[src/rtl/regfile_copy_engine.sv]
// regfile_copy_engine: register-file initiator that executes one COPY or FILL
// command at a time over a read/write regfile port pair.
// COPY moves LEN words from SRC to DST in ascending order, reading each word
// only after the previous one has been written. FILL writes CMD_DATA to LEN
// words starting at DST. Indices wrap modulo 2**n, and LEN is clamped to 2**n.
// Optional feature macro: REGFILE_COPY_CHECKSUM_EN adds the CHECKSUM output,
// which is the XOR of every word written by the current command.
//
// Handshake: a command is accepted on a rising CLK edge where CMD_VALID and
// CMD_READY are both 1. CMD_READY is 1 only in IDLE. CMD_VALID offered while
// CMD_READY is 0 is dropped and never queued. The read port is a request/
// response pair: READ_REQ_WRITE_VALID and READ_REQ_WRITE stay stable until an
// edge where READ_RESP_READ_VALID is 1. That edge consumes the response.
module regfile_copy_engine #(
  parameter int width = 32,
  parameter int n     = 5
) (
  input  logic             CLK,
  input  logic             RESET,
  input  logic             CMD_VALID,
  output logic             CMD_READY,
  input  logic             CMD_OP,
  input  logic [n-1:0]     CMD_SRC,
  input  logic [n-1:0]     CMD_DST,
  input  logic [n:0]       CMD_LEN,
  input  logic [width-1:0] CMD_DATA,
  output logic [n-1:0]     READ_REQ_WRITE,
  output logic             READ_REQ_WRITE_VALID,
  input  logic [width-1:0] READ_RESP_READ,
  input  logic             READ_RESP_READ_VALID,
  output logic             WRITE_EN_WRITE,
  output logic [n-1:0]     WRITE_INDEX_WRITE,
  output logic [width-1:0] WRITE_DATA_WRITE,
  output logic             BUSY,
  output logic             DONE_PULSE,
`ifdef REGFILE_COPY_CHECKSUM_EN
  output logic [width-1:0] CHECKSUM,
`endif
  output logic [1:0]       DBG_STATE
);

  typedef enum logic [1:0] {
    IDLE = 2'd0,
    RD   = 2'd1,
    WR   = 2'd2,
    FIN  = 2'd3
  } state_t;

  localparam logic [n:0]   LEN_MAX = {1'b1, {n{1'b0}}};
  localparam logic [n-1:0] ONE_N   = {{(n-1){1'b0}}, 1'b1};
  localparam logic [n:0]   ONE_L   = {{n{1'b0}}, 1'b1};

  state_t           state, state_nxt;
  logic [n-1:0]     src_ptr, dst_ptr;
  logic [n:0]       remaining;
  logic             op_q;
  logic [width-1:0] fill_q;
  logic [width-1:0] hold_q;
  logic             cmd_fire;
  logic [n:0]       len_clamp;

  assign cmd_fire  = (state == IDLE) && CMD_VALID;
  assign len_clamp = (CMD_LEN > LEN_MAX) ? LEN_MAX : CMD_LEN;
  assign BUSY      = (state != IDLE);
  assign DBG_STATE = state;

  // State register.
  always_ff @(posedge CLK or posedge RESET) begin
    if (RESET) begin
      state <= IDLE;
    end else begin
      state <= state_nxt;
    end
  end

  // Next-state and port decode. Ports are forced to 0 outside their active state.
  always_comb begin
    state_nxt            = state;
    CMD_READY            = 1'b0;
    READ_REQ_WRITE_VALID = 1'b0;
    READ_REQ_WRITE       = '0;
    WRITE_EN_WRITE       = 1'b0;
    WRITE_INDEX_WRITE    = '0;
    WRITE_DATA_WRITE     = '0;
    DONE_PULSE           = 1'b0;
    case (state)
      IDLE: begin
        CMD_READY = 1'b1;
        if (CMD_VALID) begin
          if (len_clamp == '0) begin
            state_nxt = FIN;
          end else if (CMD_OP) begin
            state_nxt = WR;
          end else begin
            state_nxt = RD;
          end
        end
      end
      RD: begin
        READ_REQ_WRITE_VALID = 1'b1;
        READ_REQ_WRITE       = src_ptr;
        if (READ_RESP_READ_VALID) begin
          state_nxt = WR;
        end
      end
      WR: begin
        WRITE_EN_WRITE    = 1'b1;
        WRITE_INDEX_WRITE = dst_ptr;
        WRITE_DATA_WRITE  = op_q ? fill_q : hold_q;
        if (remaining == ONE_L) begin
          state_nxt = FIN;
        end else if (!op_q) begin
          state_nxt = RD;
        end
      end
      FIN: begin
        DONE_PULSE = 1'b1;
        state_nxt  = IDLE;
      end
      default: state_nxt = IDLE;
    endcase
  end

  // Command registers, pointers and the read-data hold register.
  always_ff @(posedge CLK or posedge RESET) begin
    if (RESET) begin
      src_ptr   <= '0;
      dst_ptr   <= '0;
      remaining <= '0;
      op_q      <= 1'b0;
      fill_q    <= '0;
      hold_q    <= '0;
    end else begin
      if (cmd_fire) begin
        src_ptr   <= CMD_SRC;
        dst_ptr   <= CMD_DST;
        remaining <= len_clamp;
        op_q      <= CMD_OP;
        fill_q    <= CMD_DATA;
      end
      if ((state == RD) && READ_RESP_READ_VALID) begin
        hold_q <= READ_RESP_READ;
      end
      if (state == WR) begin
        src_ptr   <= src_ptr + ONE_N;
        dst_ptr   <= dst_ptr + ONE_N;
        remaining <= remaining - ONE_L;
      end
    end
  end

`ifdef REGFILE_COPY_CHECKSUM_EN
  // Running XOR of written words. It is cleared when a command is accepted.
  always_ff @(posedge CLK or posedge RESET) begin
    if (RESET) begin
      CHECKSUM <= '0;
    end else if (cmd_fire) begin
      CHECKSUM <= '0;
    end else if (state == WR) begin
      CHECKSUM <= CHECKSUM ^ WRITE_DATA_WRITE;
    end
  end
`endif

endmodule

[config.mk]
export PLATFORM = ihp-sg13g2
export DESIGN_NAME = regfile_copy_engine
export DESIGN_NICKNAME = d
export VERILOG_FILES = /design/src/rtl/regfile_copy_engine.sv
export SDC_FILE = /design/constraint.sdc
export NUM_CORES = 1
export LEC_CHECK = 0
export BUFFER_PORTS_ARGS = -buffer_cell sg13g2_buf_4
export CORE_UTILIZATION = 53
export DETAILED_ROUTE_END_ITERATION = 7
export PLACE_DENSITY = 0.83
export SETUP_SLACK_MARGIN = 0.05
export SYNTH_ARGS = -nofsm -noshare
export SYNTH_HDL_FRONTEND = slang
export SYNTH_SLANG_ARGS = --single-unit
[constraint.sdc]
create_clock -name CLK -period 2.4 [get_ports CLK]
set_clock_uncertainty 0.05 [all_clocks]
set_input_delay 0.48 -clock CLK [delete_from_list [all_inputs] [get_ports CLK]]
set_output_delay 0.48 -clock CLK [all_outputs]
set_load 0.05 [all_outputs]
# After elaboration in Yosys (flattened, before gate mapping)
# Index checks and enable logic that the tools add are counted.
[totals]
ff_bits = 83
inputBits = 85
out_inout_bits = 49
wordCells = 47
[op_classes]
n_addsub = 3
n_lt_le_gt_ge = 1
eq_ne = 7
muxes = 22
n_reduce_logical = 7
[ops]
columns = ["op", "count"]
rows = [
  ["2-to-1 mux 32 bit", 2],
  ["2-to-1 mux 5 bit", 6],
  ["2-to-1 mux 6 bit", 3],
  ["2-to-1 mux 2 bit", 6],
  ["adder 5 x 1 -> 5 bit (second input constant)", 2],
  ["one-hot mux 2 bit (4 select lines)", 1],
  ["equality test 6 x 1 -> 1 bit (second input constant)", 1],
  ["> comparator 6 bit (second input constant)", 1],
  ["logical NOT 6 bit", 1],
  ["subtractor 6 x 1 -> 6 bit (second input constant)", 1],
  ["equality test 2 bit (second input constant)", 2],
  ["2-to-1 mux 1 bit", 4],
  ["!= test 2 bit (second input constant)", 2],
  ["nonzero test 2 bit", 2],
  ["!= test 3 bit (second input constant)", 1],
  ["AND reduction 3 bit", 1],
  ["equality test 2 x 1 -> 1 bit (second input constant)", 1],
  ["logical AND 1 bit", 2],
  ["logical NOT 2 bit", 1],
]

# Longest topological paths before layout
# Gate-level depths: netlist (run 1).
[logic_depth]
depth_word = 6
depth_mapped = 8
mapped_depth_nobuf = 5

# Worst setup path before layout (run 1)
# No wires, ideal clock.
[synth_timing]
path_type = "register to output"
startpoint = "reg state[1], in the netlist DBG_STATE[1]"
endpoint = "out WRITE_DATA_WRITE[13]"
t_arrival_ns = 1.215
required_time_ns = 1.870
slack_ns = 0.655
stages_incl_launch_ff = 7
n_path_buf = 4
cell_sequence = "dfrbpq_1 > buf_8 > nand2b_1 > buf_4 > buf_2 > buf_1 > a21oi_1"
[synth_between]
elab_chain_len = 2
[synth_rtl]
columns = ["element", "line", "source"]
rows = [
  ["start, declared", "53", "state_t state, state_nxt;"],
  ["start signal, assigned", "72", "state <= state_nxt;"],
  ["equality test 2 bit", "86", "case (state)"],
  ["2-to-1 mux 32 bit", "86", ""],
  ["end, declared", "33", "output logic [width-1:0] WRITE_DATA_WRITE,"],
]
# Every way passes these cells.

# Worst setup path in the final report (run 1)
[layout_timing]
startpoint = "reg state[1], in the netlist DBG_STATE[1]"
endpoint = "out WRITE_DATA_WRITE[26]"
# The elaborated chain is that of the path after synthesis.

==> results.md, run 1 <==
* Setup TNS at 0 ps
* Max capacitance violation total at 0
* Syn Nets at 474
* Layout fillers at 565
* Multi-input logic area at 0.00294 mm2
* Initial antenna violation count at 0
* Worst Max-Slew Pin Slew at 288 ps
* Final Util at 0.736
* Max-fanout violation count at 1
* CP Class: reg2out
* Area Overhead vs Synth at 32.2%
* Worst hold start: src_ptr[4]
* Crit Path Max Fanout at 8
* GRT Overall Usage at 0.0954
* Die footprint at 0.0235 mm2
* Yosys warns at 1
* Core area at 0.0133 mm2
* Yosys reg bits at 83
* Synth top area cells: dfrbpq_1 (55%), mux2_1 (16%), nand2_1 (7.1%)
* Total Wirelength at 16200 um
* Drt via density at 5.85
* CTS root buffer: buf_4
* First-pass GRT wire length at 25100 um
* I/O pin cnt at 134
* Dpl hpwl at 13200 um
* Endpoints failing setup at 0
* Cell area after synthesis at 0.00742 mm2
* Vias in the first global route at 3584
* Cts repair resizes at 0
* RSZ-0062 raised after global routing: false
* Share of layout cells above drive strength 1 at 0.282
* Clk buf depth at 2
* Rows at 30
* Sequential fraction of the synthesis area at 0.548
* Net count, final at 648
* Commonest non-fill, non-tap cell in the layout: buf_4
* Maximum vdd drop at 8.15 mV
* DIE HEIGHT at 153 um
* LEAKAGE at 0.307 uW
* Worst Setup Start Kind: flip-flop
* Final min period at 2010 ps
* Clock transition at path regs at 40 ps
* CTS buffer count at 17
* Max-slew violations at 0
* Gr ovfl total at 0
* Worst skew pair latency at 340 ps
* Gate Count Post-Synth at 389
* Top cell type's share of synthesized area at 0.548
* Hold Path End: src_ptr[4]
* Final hold violations at 0
* Critical Path RT at 1870 ps
* Yosys top cell by area: dfrbpq_1
* DR WL/cell at 28.2 um
* Max-slew headroom at 0.885
* Worst slack at placement at 734 ps
* Worst r2r src: DBG_STATE[1]
* Final GP Congestion at 0.552
* DRC at 0
* First-pass DRT Iterations at 4
* Crit end category: primary output
* Power density cells at 622 mW/mm2
* R2R Setup Slk at 840 ps
* Cells on worst reg2reg path at 8
* Post-synth cell types at 28
* Most frequent cells in the layout: buf_4 (134), dfrbpq_1 (83), nand2_1 (73)
* Pin count of the biggest net entering global routing at 17
* Post-route ant nets at 0
* Ant diodes at 0
* WHS Path Cells at 2
* Hold Crit Class: reg2reg
* Die X at 153 um
* Fmax at 498 MHz
* TritonCTS Sinks at 83
* I/O Buffers at 133
* Mapped Avg Cell Area at 19.1 um2
* Total number of vias at 3358
* Tapcells inserted at 0
* Reg area at 0.00407 mm2
* CTS Hold Bufs at 0
* DP Cell Count at 544
* Crit path DAT at 1480 ps
* Non-filler cells, final at 574
* Outcome: finished, violations left
* Postcts setup bufs at 0
* Final setup margin at 392 ps
* Starting density of the core at 0.556
* Failing checks: fanout limit
* Iteration-0 DRC Markers at 202
* H-tree levels at 4
* Fin crit share at 0.837
* TritonCTS clock tree: built
* R2R Path End: remaining[2]
-- synth_stat cells --
| library cell | number |
|---|---|
| nand3b_1 | 2 |
| buf_8 | 3 |
| nor3_1 | 11 |
| a22oi_1 | 3 |
| a21oi_1 | 42 |
| buf_1 | 10 |
| nand2_2 | 2 |
| buf_2 | 1 |
| nor2_1 | 12 |
| nor4_1 | 2 |
| buf_4 | 6 |
| and3_1 | 1 |
| or2_1 | 3 |
| a21o_1 | 3 |
| and2_1 | 7 |
| or4_1 | 1 |
| dfrbpq_1 | 83 |
| mux2_1 | 64 |
| inv_2 | 3 |
| inv_1 | 11 |
| nand3_1 | 14 |
| a221oi_1 | 4 |
| nand2b_1 | 7 |
| buf_16 | 2 |
| o21ai_1 | 14 |
| nor2b_1 | 3 |
| nand2_1 | 73 |
| nor2_2 | 2 |
-- cell type report --
cell class,count,share of cell area
inverters,14,0.00832
repair buffers,177,0.230
clock buffers,17,0.0399
flip-flops and latches,83,0.414
clock inverters,13,0.00721
multi-input cells,270,0.300
-- routing by layer --
layer | track usage | up-vias | routed length [um]
Metal5 | 0 | - | 0
Metal3 | 0.146 | 73 | 7140
Metal1 | - | 1761 | -
Metal4 | 0.00233 | 0 | 367
Metal2 | 0.245 | 1524 | 8680
-- power breakdown --
| group | total (uW) | switching [uW] | internal (uW) |
|---|---|---|---|
| logic | 2130 | 1180 | 945 |
| clock network | 895 | 376 | 519 |
| registers | 3080 | 266 | 2810 |
| total | 6100 | 1830 | 4270 |
-- critical path, cell delays in order (launching register included) --
cell and delay (ps):
dfrbpq_1 220, nand2b_1 240, buf_1 220, buf_1 170, a21oi_1 140, buf_4 170
-- cells by family after synthesis --
group / Yosys count / share of synthesized area
DFF: 83 / 0.548
AOI/OAI and AO/OA: 66 / 0.0858
and+or+nand+nor: 140 / 0.154
muxes: 64 / 0.157
buffers and inverters: 36 / 0.0555
-- sequential cells by signal, summed over array words and instances, names as in the netlist --
| register | flops |
|---|---|
| remaining | 6 |
| op_q | 1 |
| DBG_STATE | 2 |
| fill_q | 32 |
| hold_q | 32 |
| dst_ptr | 5 |
| src_ptr | 5 |
-- worst max path at each step --
| stage | depth (start not counted) | slack (ps) | end | start |
|---|---|---|---|---|
| floorplan | 1 | 220 | DBG_STATE[0] | RESET |
| global route | 6 | 260 | WRITE_DATA_WRITE[10] | op_q |
| finish | 5 | 390 | WRITE_DATA_WRITE[26] | DBG_STATE[1] |
| CTS | 6 | 390 | WRITE_DATA_WRITE[4] | op_q |
| detailed placement | 6 | 730 | fill_q[7] | CMD_VALID |
| global placement | 5 | 760 | WRITE_DATA_WRITE[23] | DBG_STATE[1] |
-- per-stage QoR --
stage	power (uW)	cell area, um2	hold WS [ps]
finish	6100	9810	253
global route	6400	9810	256
CTS	6120	9810	246
global placement	5150	9350	235
detailed placement	5230	9350	233
floorplan	4570	7420	219
Note: power is estimated with default switching activity, not from simulation.
==> run 2, diff against run 1 <==
Clock period 2.4 ns to 2 ns, I/O delays scaled along.
==> run 2 against run 1 <==
Compared with the run above:
- routed wire length rose by 0.38%
- the flow still finishes with violations (fanout limit)
- sequential power rose by 20%
- highest routed layer unchanged
- sequential cell count did not move
- critical path depth did not move
- count of clock-buffer cells in the layout did not move
- clock power rose by 18%
- largest power group unchanged
==> results.md, run 2 (same netlist as run 1, synthesis figures left out) <==
* Layout fillers at 564 (was 565)
* DR WL/cell at 28.1 um (was 28.2 um)
* Rows at 30 (unchanged)
* WHS Path Cells at 3 (was 2)
* Crit Path Max Fanout at 8 (unchanged)
* Total number of vias at 3398 (was 3358)
* DRC at 0 (unchanged)
* Net count, final at 652 (was 648)
* Critical Path Slowest Stage Cell: dfrbpq_1 (was nand2b_1)
* Core area at 0.0133 mm2 (unchanged)
* Worst slack at placement at 470 ps (was 734 ps)
* Pin count of the biggest net entering global routing at 17 (unchanged)
* Cells on worst reg2reg path at 7 (was 8)
* Worst r2r src: DBG_STATE[0] (was DBG_STATE[1])
* Vias in the first global route at 3604 (was 3584)
* Outcome: finished, violations left (unchanged)
* Iteration-0 DRC Markers at 171 (was 202)
* Routed Metal2 length at 8420 um (was 8680 um)
* Max-slew headroom at 0.880 (was 0.885)
* Worst skew pair latency at 330 ps (was 340 ps)
* First-pass GRT wire length at 25100 um (about the same)
* CP Class: reg2out (unchanged)
* Clk buf depth at 2 (unchanged)
* Total Wirelength at 16200 um (about the same)
* Maximum vdd drop at 8.61 mV (was 8.15 mV)
* Max-fanout violation count at 1 (unchanged)
* LEAKAGE at 0.304 uW (was 0.307 uW)
* Commonest non-fill, non-tap cell in the layout: buf_4 (unchanged)
* CTS buffer count at 17 (unchanged)
* Top Layer Used: Metal4 (unchanged)
* Metal4 WL at 420 um (was 367 um)
* Die footprint at 0.0235 mm2 (unchanged)
* I/O pin cnt at 134 (unchanged)
* Post-route ant nets at 0 (unchanged)
* Ant diodes at 0 (unchanged)
* Critical path buffer and inverter count at 3 (unchanged)
* Worst Setup Start Kind: flip-flop (unchanged)
* R2R Path End: hold_q[25] (was remaining[2])
* Die X at 153 um (unchanged)
* Max-slew violations at 0 (unchanged)
* Worst hold start: CMD_OP (was src_ptr[4])
* Crit end category: primary output (unchanged)
* Area Overhead vs Synth at 32.8% (was 32.2%)
* TritonCTS clock tree: built (unchanged)
* First-pass DRT Iterations at 4 (unchanged)
* Fmax at 564 MHz
* Tapcells inserted at 0 (unchanged)
* Share of layout cells above drive strength 1 at 0.291 (was 0.282)
* Drt via density at 5.88 (was 5.85)
* RSZ-0062 raised after global routing: false (unchanged)
* Worst Max-Slew Pin Slew at 300 ps (was 288 ps)
* Hold Path End: op_q (was src_ptr[4])
* Endpoints failing setup at 0 (unchanged)
* TritonCTS Sinks at 83 (unchanged)
* Hold Crit Class: in2reg (was reg2reg)
* DIE HEIGHT at 153 um (unchanged)
* I/O Buffers at 133 (unchanged)
* Crit-path leading delay family: buffers and inverters (unchanged)
* Fin crit share at 0.886
* H-tree levels at 4 (unchanged)
* Final hold violations at 0 (unchanged)
* CTS root buffer: buf_4 (unchanged)
* Gr ovfl total at 0 (unchanged)
* Crit-path cells: nand2b_2, buf_2, buf_1, a21oi_1, buf_4 (was nand2b_1, buf_1, buf_1, a21oi_1, buf_4)
* Final GP Congestion at 0.558 (was 0.552)
* R2R Setup Slk at 510 ps (was 840 ps)
* Dpl hpwl at 13200 um (about the same)
* Critical Path RT at 1550 ps (was 1870 ps)
* Top flop regs: fill_q: 32 flops, hold_q: 32 flops, remaining: 6 flops (unchanged)
* Setup TNS at 0 ps (unchanged)
* Metal3 Wirelength at 7410 um (was 7140 um)
* Failing checks: fanout limit (unchanged)
* Most frequent cells in the layout: buf_4 (134), dfrbpq_1 (83), nand2_1 (73) (unchanged)
* Crit path DAT at 1320 ps (was 1480 ps)
* CP peak stage delay at 240 ps (about the same)
* Postcts setup bufs at 0 (unchanged)
* Final setup margin at 228 ps (was 392 ps)
* Power density cells at 743 mW/mm2 (was 622 mW/mm2)
* Clock transition at path regs at 40 ps (about the same)
* Initial antenna violation count at 0 (unchanged)
* Starting density of the core at 0.556 (unchanged)
* Final min period at 1770 ps
* Max capacitance violation total at 0 (unchanged)
* GRT Overall Usage at 0.0952 (was 0.0954)
[run 2: area by class of cell]
cell class                      instances  area, um2  share of cell area
Multi-Input combinational cell        270       2950               0.299
Clock buffer                           17        392              0.0398
Inverter                               14       83.5             0.00847
Timing Repair Buffer                  181       2300               0.233
Sequential cell                        83       4070               0.413
Clock inverter                         13       70.8             0.00718
[run 2: worst max path at each step]
stage | cells past startpoint | endpoint | slack, ps | startpoint
global route | 6 | WRITE_DATA_WRITE[11] | 90 | op_q
global placement | 5 | WRITE_DATA_WRITE[19] | 510 | DBG_STATE[1]
detailed placement | 5 | WRITE_DATA_WRITE[1] | 470 | DBG_STATE[1]
CTS | 5 | WRITE_DATA_WRITE[1] | 110 | DBG_STATE[1]
finish | 5 | WRITE_DATA_WRITE[1] | 230 | DBG_STATE[1]
floorplan | 6 | WRITE_DATA_WRITE[13] | 340 | DBG_STATE[1]
[run 2: stage by stage]
stage | hold WS [ps] | std cells | cell area (um2) | power (uW) | utilization
after global placement | 233 | 548 | 9380 | 6190 | 0.703
after detailed placement | 240 | 548 | 9380 | 6280 | 0.703
final | 193 | 578 | 9850 | 7320 | 0.739
after global routing | 177 | 578 | 9850 | 7700 | 0.739
after CTS | 179 | 578 | 9840 | 7360 | 0.738
after floorplan | 219 | 389 | 7420 | 5480 | -
[run 2: what timing repair did]
item / 4_1_cts / 5_1_grt
hold buffers: 0 / 0
endpoints found under the setup margin: 0 / 9
gates resized for setup: 0 / 4
[run 2: worst register-to-register path, stage by stage, from the launching register on]
cell	delay, ps
dfrbpq_1	180
buf_1	170
inv_2	100
nor2_2	140
nand2_2	210
buf_2	190
buf_2	170
mux2_1	160
[run 2: where the power goes]
part	internal, uW	switching (uW)	total [uW]
sequential	3370	317	3690
combinational	1150	1420	2580
clock	622	437	1060
total	5150	2180	7320
[run 2: layer usage]
layer | vias up | global-route usage
Metal2 | 1557 | 0.234
Metal4 | 0 | 0
Metal3 | 71 | 0.156
Metal5 | - | 0
Metal1 | 1770 | -
==> run 3, diff against run 2 <==
Settings changed: ABC_AREA set to 1, CORE_UTILIZATION 53 to 27, CTS_BUF_LIST set to sg13g2_buf_4 sg13g2_buf_8, PLACE_DENSITY 0.83 to 0.47.
==> run 3 against run 2 <==
Compared with the run above:
- largest power group unchanged
- via count grew 5.3%
- largest cell class unchanged
- global-route usage fell by 3.4 points
- the flow still finishes with violations (fanout limit)
- critical path depth rose by 2
- combinational power increased by 18%
- count of clock-buffer cells in the layout unchanged
- utilization fell by 37 points
- area after synthesis down 0.12%
- synthesized cell count rose by 16%
==> results.md, run 3 <==
* Crit Path Max Fanout at 7 (was 8)
* Cell area after synthesis at 0.00741 mm2 (was 0.00742 mm2)
* Final Util at 0.371 (was 0.739)
* Gate Count Post-Synth at 452 (was 389)
* CTS buffer count at 17 (unchanged)
* Outcome: finished, violations left (unchanged)
* Post-synth cell types at 23 (was 28)
* Commonest non-fill, non-tap cell in the layout: buf_4 (unchanged)
* Tapcells inserted at 0 (unchanged)
* Rows at 43 (was 30)
* Commonest register cell after synthesis: dfrbpq_1 (unchanged)
* Final GP Congestion at 0.546 (was 0.558)
* Yosys warns at 1 (unchanged)
* Most frequent cells in the layout: buf_4 (133), dfrbpq_1 (83), a21oi_1 (78) (was buf_4 (134), dfrbpq_1 (83), nand2_1 (73))
* Top flop regs: fill_q: 32 flops, hold_q: 32 flops, remaining: 6 flops (unchanged)
* First-pass GRT wire length at 27100 um (was 25100 um)
* CP Class: reg2out (unchanged)
* DIE HEIGHT at 201 um (was 153 um)
* Clk buf depth at 2 (unchanged)
* Ant diodes at 0 (unchanged)
* Syn Nets at 537 (was 474)
* Sequential fraction of the synthesis area at 0.549 (was 0.548)
* Vias in the first global route at 4015 (was 3604)
* LEAKAGE at 1.12 uW (was 0.304 uW)
* Critical Path RT at 1550 ps (about the same)
* Worst hold start: hold_q[7] (was CMD_OP)
* Max capacitance violation total at 0 (unchanged)
* Final min period at 1770 ps (about the same)
* Main combinational cell family by area after synthesis: compound AO/OA/AOI/OAI gates (was multiplexers)
* Simple-Gate Fraction of Synth Area at 0.128 (was 0.154)
* Iteration-0 DRC Markers at 144 (was 171)
* Worst Max-Slew Pin Slew at 253 ps (was 300 ps)
* Starting density of the core at 0.276 (was 0.556)
* Yosys top cell by area: dfrbpq_1 (unchanged)
* I/O Buffers at 133 (unchanged)
* CTS root buffer: buf_8 (was buf_4)
* Clock transition at path regs at 30 ps (was 40 ps)
* Power density cells at 771 mW/mm2 (was 743 mW/mm2)
* Multiplexer area fraction after synthesis at 0.0784 (was 0.157)
* R2R Setup Slk at 510 ps (about the same)
* Initial antenna violation count at 0 (unchanged)
* Placed Area at 0.00949 mm2 (was 0.00938 mm2)
* WHS Path Cells at 2 (was 3)
* Hold Path End: hold_q[7] (was op_q)
* TritonCTS Sinks at 83 (unchanged)
* Drt via density at 5.50 (was 5.88)
* Worst r2r src: DBG_STATE[1] (was DBG_STATE[0])
* Finished layout cell area at 0.00996 mm2 (was 0.00985 mm2)
* Gr ovfl total at 0 (unchanged)
* Pin count of the biggest net entering global routing at 17 (unchanged)
* Layout fillers at 1749 (was 564)
* CTS Hold Bufs at 0 (unchanged)
* RSZ-0062 raised after global routing: false (unchanged)
* R2R Path End: remaining[4] (was hold_q[25])
* Top cell type's share of synthesized area at 0.549 (was 0.548)
* Cts repair resizes at 0 (unchanged)
* Dpl hpwl at 14800 um (was 13200 um)
* Fin crit share at 0.887 (was 0.886)
* GRT Overall Usage at 0.0614 (was 0.0952)
* Postcts setup bufs at 0 (unchanged)
* Yosys reg bits at 83 (unchanged)
* Hold Crit Class: reg2reg (was in2reg)
* Xor/xnor share of the synthesized area at 0.00196 (was 0)
* Final hold violations at 0 (unchanged)
* Share of layout cells above drive strength 1 at 0.245 (was 0.291)
* Top-count cell post-synth: dfrbpq_1 (unchanged)
* Total number of vias at 3577 (was 3398)
* Cells on worst reg2reg path at 9 (was 7)
* Synth top area cells: dfrbpq_1 (55%), a21oi_1 (9.5%), mux2_1 (7.8%) (was dfrbpq_1 (55%), mux2_1 (16%), nand2_1 (7.1%))
* Net count, final at 724 (was 652)
* Post-synthesis compound-gate area fraction at 0.161 (was 0.0858)
* Failing checks: fanout limit (unchanged)
* Worst skew pair latency at 230 ps (was 330 ps)
* TritonCTS clock tree: built (unchanged)
* Leading cell types by count after synthesis: dfrbpq_1 (83), a21oi_1 (78), nor2_1 (64) (was dfrbpq_1 (83), nand2_1 (73), mux2_1 (64))
* Die X at 201 um (was 153 um)
* I/O pin cnt at 134 (unchanged)
* Setup TNS at 0 ps (unchanged)
* Fmax at 564 MHz (about the same)
* DR WL/cell at 27.5 um (was 28.1 um)
* Max-fanout violation count at 1 (unchanged)
* First-pass DRT Iterations at 4 (unchanged)
* DRC at 0 (unchanged)
* Area Overhead vs Synth at 34.5% (was 32.8%)
* Crit end category: primary output (unchanged)
* Endpoints failing setup at 0 (unchanged)
* Core area at 0.0268 mm2 (was 0.0133 mm2)
* Mapped Avg Cell Area at 16.4 um2 (was 19.1 um2)
* Crit path DAT at 1320 ps (about the same)
* Maximum vdd drop at 4.74 mV (was 8.61 mV)
* Non-filler cells, final at 650 (was 578)
* Worst Setup Start Kind: flip-flop (unchanged)
* DP Cell Count at 620 (was 548)
* Max-slew headroom at 0.899 (was 0.880)
* H-tree levels at 4 (unchanged)
* Max-slew violations at 0 (unchanged)
* Die footprint at 0.0403 mm2 (was 0.0235 mm2)
* Total Wirelength at 17900 um (was 16200 um)
* Post-route ant nets at 0 (unchanged)
## run 3: cell count changes in the layout (fill, tap and decap cells not counted), sizes merged, moves of 4 or more
cell and change:
nor3 -8, o21ai +33, buf +12, a221oi -4, mux2 -32, nand3 -5
nor2 +53, a21oi +36, inv +44, nand2 -40, and2 -6
## run 3: cell type report
class                      count  area (um2)  share of cell area
sequential                    83        4070               0.408
multi-input combinational    286        2730               0.274
timing repair buffer         193        2370               0.238
clock buffer                  17         401              0.0402
inverter                      58         325              0.0326
clock inverter                13        70.8             0.00710
## run 3: power breakdown
group          internal, uW  total, uW  switching, uW
clock                   638       1100            465
sequential             3310       3540            233
combinational          1150       3040           1880
## run 3: cells by family (layout without fill, tap and decap cells)
family / Yosys count / count (layout)
compound gates: 130 / 130
xor+xnor: 1 / 1
mux: 32 / 32
flops: 83 / 83
buf+inv: 83 / 281
simple gates: 123 / 123
## run 3: per-layer routing
layer   wire length [um]  track usage  up-vias
Metal5                 0            0        -
Metal2              8380        0.133     1616
Metal3              9390        0.114       25
Metal1                 -            -     1936
Metal4                92            0        0
## run 3: worst max-delay path, stage by stage, from the launching register on
cell and delay (ps):
dfrbpq_1 260, nand2_1 140, inv_4 80, buf_2 120, buf_1 160, o21ai_1 90, a21oi_1 90, buf_4 150
## run 3: how the worst max path moves through the flow
stage / start / end / slack, ps / cells past startpoint
final: DBG_STATE[1] / WRITE_DATA_WRITE[17] / 230 / 7
after global routing: DBG_STATE[1] / WRITE_DATA_WRITE[17] / 90 / 7
after CTS: DBG_STATE[1] / WRITE_DATA_WRITE[17] / 180 / 7
after detailed placement: DBG_STATE[1] / WRITE_DATA_WRITE[17] / 450 / 7
after global placement: DBG_STATE[1] / WRITE_DATA_WRITE[8] / 510 / 6
after floorplan: DBG_STATE[1] / WRITE_DATA_WRITE[22] / 320 / 6
## run 3: per-stage QoR
| step | hold slack [ps] | setup WS (ps) | power, uW |
|---|---|---|---|
| floorplan | 219 | 322 | 5580 |
| finish | 240 | 226 | 7680 |
| CTS | 244 | 182 | 7760 |
| detailed placement | 236 | 452 | 6650 |
| global placement | 232 | 510 | 6620 |
| global route | 244 | 85.2 | 8130 |
